[src/rtl/jnt_pkg.sv]
// Shared types and constants for the joint step generator: angle/delta words,
// the default per-step clamp and the sequencer state encoding.
package jnt_pkg;

  localparam int ANGLE_W = 32;

  typedef logic        [ANGLE_W-1:0] angle_t;
  typedef logic signed [ANGLE_W-1:0] delta_t;

  localparam angle_t DEFAULT_MAX_STEP = 32'h0100_0000;

  typedef enum logic [1:0] {
    IDLE = 2'd0,
    CALC = 2'd1,
    EMIT = 2'd2,
    DONE = 2'd3
  } state_t;

endpackage

[src/rtl/jnt_step_clamp.sv]
// One joint: shortest-path signed difference between target and current phase
// words, clamped to +/-MAX_STEP. Purely combinational.
module jnt_step_clamp
  import jnt_pkg::*;
#(
  parameter logic [31:0] MAX_STEP = DEFAULT_MAX_STEP
) (
  input  logic [31:0] tgt,
  input  logic [31:0] cur,
  output logic [31:0] step
);

  delta_t diff;
  delta_t lim;

  // Modular subtraction read as signed gives the shortest arc; 0x8000_0000 is -2^31.
  always_comb begin
    diff = delta_t'(tgt - cur);
    lim  = delta_t'(MAX_STEP);
    if (diff > lim) begin
      step = lim;
    end else if (diff < -lim) begin
      step = -lim;
    end else begin
      step = diff;
    end
  end

endmodule

[src/rtl/jnt_step_gen.sv]
// Joint step generator: tracks commanded angles and walks them toward an
// absolute target in clamped increments. Define STEP_CNT_EN to add step_cnt.
module jnt_step_gen
  import jnt_pkg::*;
#(
  parameter logic [31:0] MAX_STEP  = DEFAULT_MAX_STEP,
  parameter logic [31:0] INIT_JNT0 = 32'd0,
  parameter logic [31:0] INIT_JNT1 = 32'd0,
  parameter logic [31:0] INIT_JNT2 = 32'd0
) (
  input  logic        clk,
  input  logic        reset,
  input  logic        tgt_valid,
  output logic        tgt_ready,
  input  logic [31:0] tgt_jnt_0,
  input  logic [31:0] tgt_jnt_1,
  input  logic [31:0] tgt_jnt_2,
  output logic        step_valid,
  input  logic        step_ready,
  output logic [31:0] step_jnt_0,
  output logic [31:0] step_jnt_1,
  output logic [31:0] step_jnt_2,
  output logic [31:0] cur_jnt_0,
  output logic [31:0] cur_jnt_1,
  output logic [31:0] cur_jnt_2,
  input  logic        abort,
  output logic        busy,
  output logic        done
`ifdef STEP_CNT_EN
  ,
  output logic [15:0] step_cnt
`endif
);

  state_t      state;
  state_t      state_nxt;

  logic [31:0] tgt_in [3];
  logic [31:0] tgt_q  [3];
  logic [31:0] cur_q  [3];
  logic [31:0] step_q [3];
  logic [31:0] step_c [3];

  logic        accept;
  logic        step_fire;
  logic        load_step;
  logic        all_zero;

  assign tgt_in[0] = tgt_jnt_0;
  assign tgt_in[1] = tgt_jnt_1;
  assign tgt_in[2] = tgt_jnt_2;

  for (genvar g = 0; g < 3; g++) begin : g_clamp
    jnt_step_clamp #(.MAX_STEP(MAX_STEP)) u_clamp (
      .tgt  (tgt_q[g]),
      .cur  (cur_q[g]),
      .step (step_c[g])
    );
  end

  // Handshakes: a transfer happens on a clock edge where valid and ready are
  // both high. tgt_ready is high only in IDLE; step_valid holds with stable
  // data until step_ready, and drops without a transfer only on abort/reset.
  assign accept    = (state == IDLE) && tgt_valid;
  assign step_fire = (state == EMIT) && step_ready;
  assign all_zero  = (step_c[0] == 32'd0) && (step_c[1] == 32'd0) && (step_c[2] == 32'd0);
  assign load_step = (state == CALC) && !abort && !all_zero;

  always_comb begin
    state_nxt = state;
    case (state)
      IDLE: if (tgt_valid) state_nxt = CALC;
      CALC: begin
        if (abort)         state_nxt = IDLE;
        else if (all_zero) state_nxt = DONE;
        else               state_nxt = EMIT;
      end
      EMIT: begin
        if (abort)           state_nxt = IDLE;
        else if (step_ready) state_nxt = CALC;
      end
      DONE:    state_nxt = IDLE;
      default: state_nxt = IDLE;
    endcase
  end

  always_ff @(posedge clk) begin
    if (reset) begin
      state    <= IDLE;
      cur_q[0] <= INIT_JNT0;
      cur_q[1] <= INIT_JNT1;
      cur_q[2] <= INIT_JNT2;
      for (int i = 0; i < 3; i++) begin
        tgt_q[i]  <= 32'd0;
        step_q[i] <= 32'd0;
      end
    end else begin
      state <= state_nxt;
      for (int i = 0; i < 3; i++) begin
        if (accept)    tgt_q[i]  <= tgt_in[i];
        if (load_step) step_q[i] <= step_c[i];
        // An abort coinciding with the handshake still commits the step.
        if (step_fire) cur_q[i]  <= cur_q[i] + step_q[i];
      end
    end
  end

  assign tgt_ready  = (state == IDLE);
  assign step_valid = (state == EMIT);
  assign busy       = (state == CALC) || (state == EMIT);
  assign done       = (state == DONE);

  assign step_jnt_0 = step_q[0];
  assign step_jnt_1 = step_q[1];
  assign step_jnt_2 = step_q[2];
  assign cur_jnt_0  = cur_q[0];
  assign cur_jnt_1  = cur_q[1];
  assign cur_jnt_2  = cur_q[2];

`ifdef STEP_CNT_EN
  logic [15:0] cnt_q;

  always_ff @(posedge clk) begin
    if (reset) begin
      cnt_q <= 16'd0;
    end else if (accept) begin
      cnt_q <= 16'd0;
    end else if (step_fire && (cnt_q != 16'hFFFF)) begin
      cnt_q <= cnt_q + 16'd1;
    end
  end

  assign step_cnt = cnt_q;
`endif

endmodule

[config.mk]
export PLATFORM = asap7
export DESIGN_NAME = jnt_step_gen
export DESIGN_NICKNAME = d
export VERILOG_FILES = /design/src/rtl/jnt_pkg.sv /design/src/rtl/jnt_step_clamp.sv /design/src/rtl/jnt_step_gen.sv
export SDC_FILE = /design/constraint.sdc
export NUM_CORES = 1
export LEC_CHECK = 0
export ABC_AREA = 1
export BUFFER_PORTS_ARGS = -buffer_cell BUFx4_ASAP7_75t_R
export CELL_PAD_IN_SITES_DETAIL_PLACEMENT = 1
export CELL_PAD_IN_SITES_GLOBAL_PLACEMENT = 1
export CORE_MARGIN = 1
export CORE_UTILIZATION = 52
export CORNER = WC
export CTS_CLUSTER_DIAMETER = 10
export DETAILED_ROUTE_END_ITERATION = 10
export PLACE_DENSITY_LB_ADDON = 0.1
export SYNTH_ARGS = -nofsm -noshare
export SYNTH_HDL_FRONTEND = slang
export SYNTH_SLANG_ARGS = --single-unit
export TNS_END_PERCENT = 50
[constraint.sdc]
# times in ps, capacitances in fF
create_clock -name clk -period 1450 [get_ports clk]
set_input_delay 145 -clock clk [delete_from_list [all_inputs] [get_ports clk]]
set_output_delay 145 -clock clk [all_outputs]
set_load 5 [all_outputs]
==> results_dict.tcl, run 1 <==
set metrics [dict create \
    status "finished, final reports clean" \
    hold_viol 0 \
    min_period_over_period_pct 83.2 \
    cp.required_ps 1558 \
    first_pass_iters 4 \
    rsz0062_at_grt "no" \
    die-width_um 30.6 \
    vias_per_cell 7.55 \
    cts_setup_buffers 0 \
    cts_tree "built" \
    fin_crit_ps 1206 \
    crit_slowest_cell "BUFx2" \
    portBuffers 296 \
    reg2reg_to "step_q[0][78]" \
    async_reset_ff_share_pct 0 \
    initial_core_util_pct 52.5 \
    setup_tns_ps 0 \
    final_nets 3934 \
    worstHoldStart "tgt_jnt_0[17]" \
    worstPathArrival_ps 1315 \
    ys_ff_latch 272 \
    ant_nets 0 \
    critical-path-max-stage-delay_ps 119 \
    grt_first_pass_wirelength_mm 16.5 \
    core_area_um2 810 \
    area_delta_synth_final_pct 8.04 \
    grt_pass1_vias 30000 \
    synth.net_count 3788 \
    start_kind "flip-flop" \
    r2r_start "cur_q[0][33]" \
    synth.largest_area_cell "DFFHQNx1" \
    hold_buffers 0 \
    crit_family "simple AND/OR/NAND/NOR gates" \
    finClkSkew_ps 18.0 \
    leakagePower_nw 6000 \
    place_congestion 0.609 \
    clock_latency_ps 141 \
    synth_area_leaders "DFFHQNx1, XOR2x2, NAND2x1, NOR2x1, AOI21x1" \
    max_freq_mhz 829 \
    ys_warn_count 1 \
    ir_drop_uv 1130 \
    cp_max_fo 54 \
    syn_inst 3679 \
    avgSynthCellArea_um2 0.116 \
    wl_per_cell_um 2.65 \
    yosysMostFrequentCell "INVx1" \
    grt-ovfl-total 0 \
    antenna_cells 0 \
    slew-limit-headroom_pct 10.9 \
    synth_commonest_cells "INVx1, NAND2x1, NOR2x1" \
    hold_path.class "input port to flip-flop" \
    path_cells "INVx1 > FAx1 > INVx1 > NOR3x1 > OAI21x1 > NOR2x1 > OAI21x1 > AOI21x1 > XOR2x2 > NAND2x1 > NOR2x1 > AOI21x1 > OAI21x1 > BUFx2 > OAI21x1 > AND2x2 > NAND2x1 > NOR2x1 > NAND2x1 > NOR2x1 > AOI21x1 > BUFx6f > NAND3x1 > NAND2x2" \
    slew_viol_final 0 \
    drc 0 \
    tightest_slew_ps 285 \
    p_per_area_nw_per_um2 1690 \
    ff2ff_setup_slack_ps 244 \
    hpwl_mm 8.87 \
    num_rows 105 \
    grt_usage_pct 13.7 \
    ioPinCount 297 \
    ys.flop_type "DFFHQNx1" \
    timing.setup.critical_path_class "flip-flop to flip-flop" \
    die_h_um 30.6 \
    min_delay_worst_endpoint "tgt_q[0][17]" \
    h-tree-depth 1 \
    yosysSeqAreaShare_pct 18.6 \
    ys_types 42 \
    cts.path.max_buffers 3 \
    grt_start_max_net_pins 97 \
    drt_iter0_markers 378 \
    whs_path_depth 2 \
    cts.clk_slew.worst_paths_ps 24 \
    wl_mm 10.9 \
    setup_viol 0 \
    cts-root-buf "BUFx8" \
    vias 31000 \
    endpoint_kind "flip-flop" \
    clock_sinks 272 \
    max_cap_viol_count 0 \
    drive_above_1_share_pct 25.5 \
    dieArea_um2 936 \
    crit_buf_inv 4 \
    cts_buffers 24 \
    reg2reg_depth 24 \
    syn_area_um2 425 \
    total_power_w 0.000778 \
    cts_resized 0 \
    synth_top_area_share_pct 18.6 \
]
sequential cells by signal, indices dropped and copies added, names as in the netlist:
signal,flops
state,2
tgt_q,96
step_q,78
cur_q,96
layout by cell type, fill, tap and decap left out, types with 4 or more instances in the layout:
master    count
BUFx6f        4
AO22x1      164
AND2x2      163
BUFx2         9
OAI22x1      16
INVx1       580
FAx1          8
BUFx4       296
AO32x1        6
NOR2x2        4
AOI21x1     301
XNOR2x2      88
OAI21x1     241
NOR3x1       17
NAND2x2       8
AND3x1       39
AO21x1       79
NAND3x2      18
DFFHQNx1    272
NAND2x1     493
XOR2x2      271
AOI221x1      5
BUFx5         5
BUFx16f      22
AOI211x1      7
OR3x1         9
BUFx3         4
NOR2x1      428
MAJx2        18
AO221x1       9
NAND3x1     176
INVx2        11
AOI22x1       8
INVx5         4
OA21x2       24
OR2x2         7
stage by stage:
stage          hold slack, ps  setup slack [ps]  area (um2)  std cells  util [%]
6_report                 45.0               244         460       4106      56.8
5_1_grt                  37.2               183         460       4106      56.8
4_1_cts                  34.5               260         460       4106      56.8
3_5_place_dp             95.0               265         448       4062      55.3
3_3_place_gp             94.2               290         448       4062      55.3
2_1_floorplan            89.5               439         425       3679         -
worst max path at each step:
stage | endpoint | slack [ps] | startpoint | depth (start not counted)
2_1_floorplan | step_q[0][88] | 439 | cur_q[0][65] | 27
3_3_place_gp | step_q[0][78] | 290 | cur_q[0][33] | 25
3_5_place_dp | step_q[0][70] | 265 | cur_q[0][33] | 25
4_1_cts | step_q[0][70] | 260 | cur_q[0][33] | 25
5_1_grt | step_q[0][78] | 183 | cur_q[0][33] | 25
6_report | step_q[0][78] | 244 | cur_q[0][33] | 24
power breakdown:
part	internal (W)	leakage (nW)	switching, W
clock network	0.000104	222	0.0000849
logic	0.000141	5080	0.000249
registers	0.000185	702	0.00000764
total	0.000430	6000	0.000341
logic make-up after synthesis:
group	share of synthesized area, %
DFF	18.6
adders and majority gates	0.939
buffers and inverters	10.3
xor gates and xnor gates	13.7
and+or+nand+nor	32.4
AOI/OAI and AO/OA	24.0
layer usage:
metal | track usage (%) | vias to the layer above | routed length, um
M4 | 2.06 | 220 | 779
M1 | - | 11900 | -
M5 | 1.93 | 0 | 265
M2 | 31.6 | 17500 | 4240
M3 | 30.4 | 1343 | 5600
M7 | 0 | - | 0
M6 | 0 | 0 | 0
layout make-up:
| class | count | area [um2] |
|---|---|---|
| inverters | 593 | 26.2 |
| well taps | 263 | 7.67 |
| fillers | 6097 | 350 |
| clock buffers | 29 | 8.46 |
| multi-input cells | 2616 | 302 |
| repair buffers | 318 | 32.4 |
| clock inverters | 15 | 3.38 |
| flip-flops and latches | 272 | 79.3 |
(Power assumes the default switching activity.)
==> run 2: changes to the inputs <==
- ABC_AREA: 1 -> 0
- CORE_UTILIZATION: 52 -> 43
- clock period: 1450 -> 1108 ps (I/O delays scaled with it)
==> run 2 against run 1 <==
  * Combinational power is 36% lower
  * Utilization is 8.0 points lower
  * Die area is 4.4% lower
  * Final cell count is 21% lower
  * Total power is 2.8% lower
  * Largest cell class unchanged
  * Critical path depth is 4 lower
  * Flip-flop and latch count stayed put
  * Worst setup slack worse by 220 ps
  * Via count is 15% lower
  * Design area is 18% lower
==> results_dict.tcl, run 2 <==
set metrics [dict create \
    hold_viol 0 \
    setup_viol 0 \
    drt_iter0_markers 370 \
    endpoint_kind "flip-flop" \
    reg2reg_to "step_q[0][47]" \
    slew-limit-headroom_pct 7.77 \
    synth_commonest_cells "INVx1, DFFHQNx1, XNOR2x2" \
    wl_mm 9.72 \
    die-width_um 29.9 \
    worstHoldStart "tgt_jnt_2[12]" \
    dp_slack_ps 13.1 \
    final_common_cell "INVx1" \
    grt_first_pass_wirelength_mm 14.4 \
    portBuffers 296 \
    ant_nets 0 \
    synth.largest_area_cell "DFFHQNx1" \
    dp.cells 3193 \
    synth_top_area_share_pct 23.6 \
    slew_viol_final 0 \
    min_delay_worst_endpoint "tgt_q[0][76]" \
    fin_crit_ps 1088 \
    ioPinCount 297 \
    instances_no_fill 3257 \
    cts.path.max_buffers 3 \
    cts.clk_slew.worst_paths_ps 23 \
    grt_pass1_vias 24600 \
    syn_area_um2 335 \
    multi_input_area_um2 227 \
    cts-root-buf "BUFx8" \
    cts_buffers 26 \
    timing.setup.critical_path_class "flip-flop to flip-flop" \
    drive_above_1_share_pct 44.5 \
    worstPathArrival_ps 1192 \
    ir_drop_uv 1290 \
    drc 0 \
    top_regs "cur_q x96, tgt_q x96, step_q x78" \
    ys_types 48 \
    regArea_um2 79.3 \
    avgSynthCellArea_um2 0.121 \
    leakagePower_nw 5420 \
    finClkSkew_ps 18.5 \
    setup_tns_ps 0 \
    clock_latency_ps 147 \
    vias_per_cell 8.10 \
    whs_path_depth 2 \
    ys_ff_latch 272 \
    first_pass_iters 6 \
    grt_start_max_net_pins 97 \
    start_kind "flip-flop" \
    ff2ff_setup_slack_ps 20 \
    min_period_over_period_pct 98.2 \
    initial_core_util_pct 43.3 \
    rsz0062_at_grt "yes" \
    ys.flop_type "DFFHQNx1" \
    synth.net_count 2881 \
    reg2reg_depth 20 \
    final_nets 3088 \
    layout_common_cells "INVx1, BUFx4, DFFHQNx1" \
    hpwl_mm 7.51 \
    max_freq_mhz 919 \
    place_congestion 0.589 \
    core_area_um2 775 \
    max_cap_viol_count 0 \
    syn_inst 2772 \
    hold_path.class "input port to flip-flop" \
    die_h_um 29.9 \
    r2r_start "cur_q[0][0]" \
    setup_slack_ps 19.9 \
    synth_area_leaders "DFFHQNx1, XNOR2x2, AO21x1, MAJx2, AND2x2" \
    cp_max_fo 27 \
    yosysMostFrequentCell "INVx1" \
    dieArea_um2 896 \
    h-tree-depth 1 \
    tightest_slew_ps 295 \
    antenna_cells 0 \
    fill_cells 5149 \
    num_rows 103 \
    cp.required_ps 1212 \
    grt_usage_pct 12.6 \
    cts_tree "built" \
    async_reset_ff_share_pct 0 \
    grt-ovfl-total 0 \
    ys_warn_count 1 \
    yosysSeqAreaShare_pct 23.6 \
    clock_sinks 272 \
    p_per_area_nw_per_um2 2000 \
    wl_per_cell_um 2.98 \
    vias 26400 \
    area_delta_synth_final_pct 12.7 \
    status "finished, final reports clean" \
]
## run 2: cell count changes after synthesis, moves of 84 or more
| cell | change |
|---|---|
| AND3x1 | +121 |
| AO21x1 | +130 |
| AOI21x1 | -231 |
| INVx1 | -270 |
| MAJx2 | +117 |
| NAND2x1 | -345 |
| NAND3x1 | -171 |
| NOR2x1 | -382 |
| OAI21x1 | -161 |
| OR2x2 | +84 |
| XNOR2x2 | +148 |
| XOR2x2 | -213 |
## run 2: worst max-delay path by stage
stage                 start       endpoint  slack, ps  cells past startpoint
5_1_grt         cur_q[0][0]  step_q[0][47]       -0.5                     20
4_1_cts         cur_q[0][1]  step_q[0][24]          2                     19
2_1_floorplan  cur_q[0][65]  step_q[0][21]         46                     20
3_5_place_dp    cur_q[0][1]  step_q[0][70]         13                     20
3_3_place_gp    cur_q[0][1]  step_q[0][70]         34                     20
6_report        cur_q[0][0]  step_q[0][47]         20                     20
## run 2: metal layers
layer	GRT usage, %	wire length, um	vias to the layer above
M6	0	0	0
M1	-	-	9870
M2	30.6	4030	15000
M4	2.32	716	235
M7	0	0	-
M5	1.93	240	0
M3	26.1	4730	1269
## run 2: final cells by class
type                       instances  share of cell area, %
inverter                         321                   3.75
clock buffer                      31                   2.32
clock inverter                    17                   1.21
timing repair buffer             367                   9.52
multi-input combinational       1991                   60.2
sequential                       272                   21.0
tap                              258                   1.99
## run 2: logic make-up after synthesis
| group | Yosys count | share of synthesized area [%] |
|---|---|---|
| compound gates | 743 | 26.1 |
| xor+xnor | 295 | 14.1 |
| fa+ha+maj | 143 | 5.77 |
| buf+inv | 509 | 8.53 |
| flops | 272 | 23.6 |
| simple gates | 810 | 21.9 |
## run 2: power breakdown
group | total (W) | internal (W) | switching (W) | leakage [nW]
Sequential | 0.000246 | 0.000239 | 0.00000655 | 701
Combinational | 0.000253 | 0.000127 | 0.000121 | 4500
Clock | 0.000257 | 0.000141 | 0.000115 | 227
## run 2: worst max-delay path, cell delays in order, from the launching register on
cell and delay, ps:
DFFHQNx1 86, INVx2 21, AND2x2 36, FAx1 43, INVx1 28, MAJx2 46, MAJx2 47, OA21x2 48
OR3x1 55, AO21x1 45, OA21x2 39, XNOR2x2 43, OR5x1 67, OR5x1 84, AO21x1 47, AO21x1 47
AND4x2 39, AO21x2 64, BUFx6f 54, OR4x1 71, AOI21x1 19
## run 2: repair_timing
item	4_1_cts	5_1_grt
endpoints found under the setup margin	0	42
hold buffers	9	1
gates resized for setup	0	1
endpoints found under the hold margin	9	1
setup buffers	0	6
## run 2: through the flow
stage | instance area, um2 | hold WS [ps] | total power [W] | utilization [%]
2_1_floorplan | 335 | 91.9 | 0.000463 | -
3_3_place_gp | 363 | 93.6 | 0.000502 | 46.9
3_5_place_dp | 363 | 96.6 | 0.000503 | 46.9
4_1_cts | 377 | 0.00287 | 0.000758 | 48.7
5_1_grt | 378 | 0.149 | 0.000778 | 48.8
6_report | 378 | 8.59 | 0.000756 | 48.8
==> run 3: changes to the inputs <==
- SETUP_SLACK_MARGIN: unset -> 50.0
==> run 3 against run 2 <==
  * Final cell count grew 0.74%
  * Sequential share of layout area decreased by 0.23 points
  * Design area is 1.1% higher
  * Highest routed layer unchanged
==> results_dict.tcl, run 3 (synthesis results as in run 2) <==
set metrics [dict create \
    max_freq_mhz 951 \
    h-tree-depth 1 \
    cp.required_ps 1227 \
    regArea_um2 79.3 \
    ioPinCount 297 \
    cts_buffers 27 \
    drive_above_1_share_pct 45.3 \
    m2_length_mm 4.05 \
    ir_drop_uv 1250 \
    grt_first_pass_wirelength_mm 14.4 \
    cp_max_fo 5 \
    route.m3.wl_mm 4.84 \
    ant_nets 0 \
    cts.path.max_buffers 3 \
    grt_pass1_vias 24700 \
    antenna_cells 0 \
    layout_common_cells "INVx1, BUFx4, DFFHQNx1" \
    m4_length_um 706 \
    dp.cells 3184 \
    portBuffers 296 \
    timing.setup.critical_path_class "flip-flop to flip-flop" \
    slew_viol_final 0 \
    setup_slack_ps 56.0 \
    instances_no_fill 3281 \
    initial_core_util_pct 43.3 \
    slew-limit-headroom_pct 6.06 \
    leakagePower_nw 5560 \
    min_period_over_period_pct 94.9 \
    hold_viol 0 \
    setup_tns_ps 0 \
    grt_usage_pct 12.6 \
    vias 26700 \
    start_kind "flip-flop" \
    num_rows 103 \
    dieArea_um2 896 \
    hold_path.class "input port to flip-flop" \
    fin_crit_ps 1052 \
    worstPathArrival_ps 1171 \
    drc 0 \
    core_area_um2 775 \
    place_congestion 0.589 \
    final_common_cell "INVx1" \
    rsz0062_at_grt "yes" \
    cts.clk_slew.worst_paths_ps 22 \
    p_per_area_nw_per_um2 2060 \
    die-width_um 29.9 \
    clock_sinks 272 \
    tightest_slew_ps 301 \
    setup_viol 0 \
    finClkSkew_ps 17.7 \
    first_pass_iters 4 \
    max_cap_viol_count 0 \
    final_nets 3112 \
    vias_per_cell 8.14 \
    endpoint_kind "flip-flop" \
    total_power_w 0.000788 \
    area_delta_synth_final_pct 13.9 \
    grt-ovfl-total 0 \
    wl_mm 9.86 \
    fill_cells 5179 \
    cts-root-buf "BUFx8" \
    drt_iter0_markers 464 \
    status "finished, final reports clean" \
    multi_input_area_um2 228 \
    die_h_um 29.9 \
    top_regs "cur_q x96, tgt_q x96, step_q x78" \
    clock_latency_ps 146 \
    cts_tree "built" \
    grt_start_max_net_pins 97 \
    final_util_pct 49.3 \
    wl_per_cell_um 3.00 \
    dp_slack_ps 15.9 \
    hpwl_mm 7.47 \
]
-- run 3: cell types whose count changed in the layout (fill, tap and decap cells not counted), sizes merged --
cell	delta
BUF	+27
CKINVDC	-4
INV	+1
-- run 3: metal layers --
metal	up-vias	share of wire [%]	track usage, %
M5	0	2.6	1.99
M7	-	0	0
M2	15300	41	30.0
M3	1264	49	26.8
M1	9918	-	-
M6	0	0	0
M4	233	7.2	2.31
-- run 3: layout make-up --
| class | instances | area share [%] |
|---|---|---|
| multi-input cells | 1991 | 59.7 |
| flip-flops and latches | 272 | 20.8 |
| repair buffers | 390 | 10.3 |
| inverters | 321 | 3.72 |
| clock buffers | 35 | 2.75 |
| well taps | 258 | 1.97 |
| clock inverters | 14 | 0.866 |
-- run 3: final timing paths --
path | end | startpoint | depth (start not counted) | slack [ps]
max | step_q[0][87] | cur_q[0][64] | 23 | 56
min | tgt_q[0][17] | tgt_jnt_0[17] | 2 | 9
max reg2reg | step_q[0][87] | cur_q[0][64] | 23 | 56
min reg2reg | cur_q[0][2] | cur_q[0][2] | 1 | 98
-- run 3: through the flow --
stage / instance area (um2) / hold slack [ps]
6_report: 382 / 8.96
5_1_grt: 382 / 0.00662
4_1_cts: 377 / 0.706
3_5_place_dp: 363 / 97.7
3_3_place_gp: 363 / 94.1
2_1_floorplan: 335 / 91.9
-- run 3: timing repair --
item                       in CTS  in global routing
hold endpoints to repair        0                 10
gates cloned                    0                  3
setup endpoints to repair      56                 65
pin swaps                       3                 32
setup buffers                   8                 27
hold buffers                    0                 10
gates resized for setup         5                 41
-- run 3: worst max-delay path: stages (launching register included) --
cell and delay, ps:
DFFHQNx1 80, INVx1 22, AND2x2 36, FAx1 51, OR2x2 49, AOI221x1 31, OA31x2 53, OA31x2 45
BUFx3 32, NOR3x1 23, OA22x2 43, AOI211x1 43, OA211x2 65, XNOR2x2 49, NOR2x1 15, AND5x1 43
AO32x1 58, AND2x2 42, AO21x2 57, BUFx6f 38, BUFx4f 34, BUFx3 33, OR4x1 61, NAND2x1 24
-- run 3: where the power goes --
part | internal, W | switching (W)
clock network | 0.000169 | 0.000115
registers | 0.000239 | 0.00000650
logic | 0.000131 | 0.000123
total | 0.000539 | 0.000244
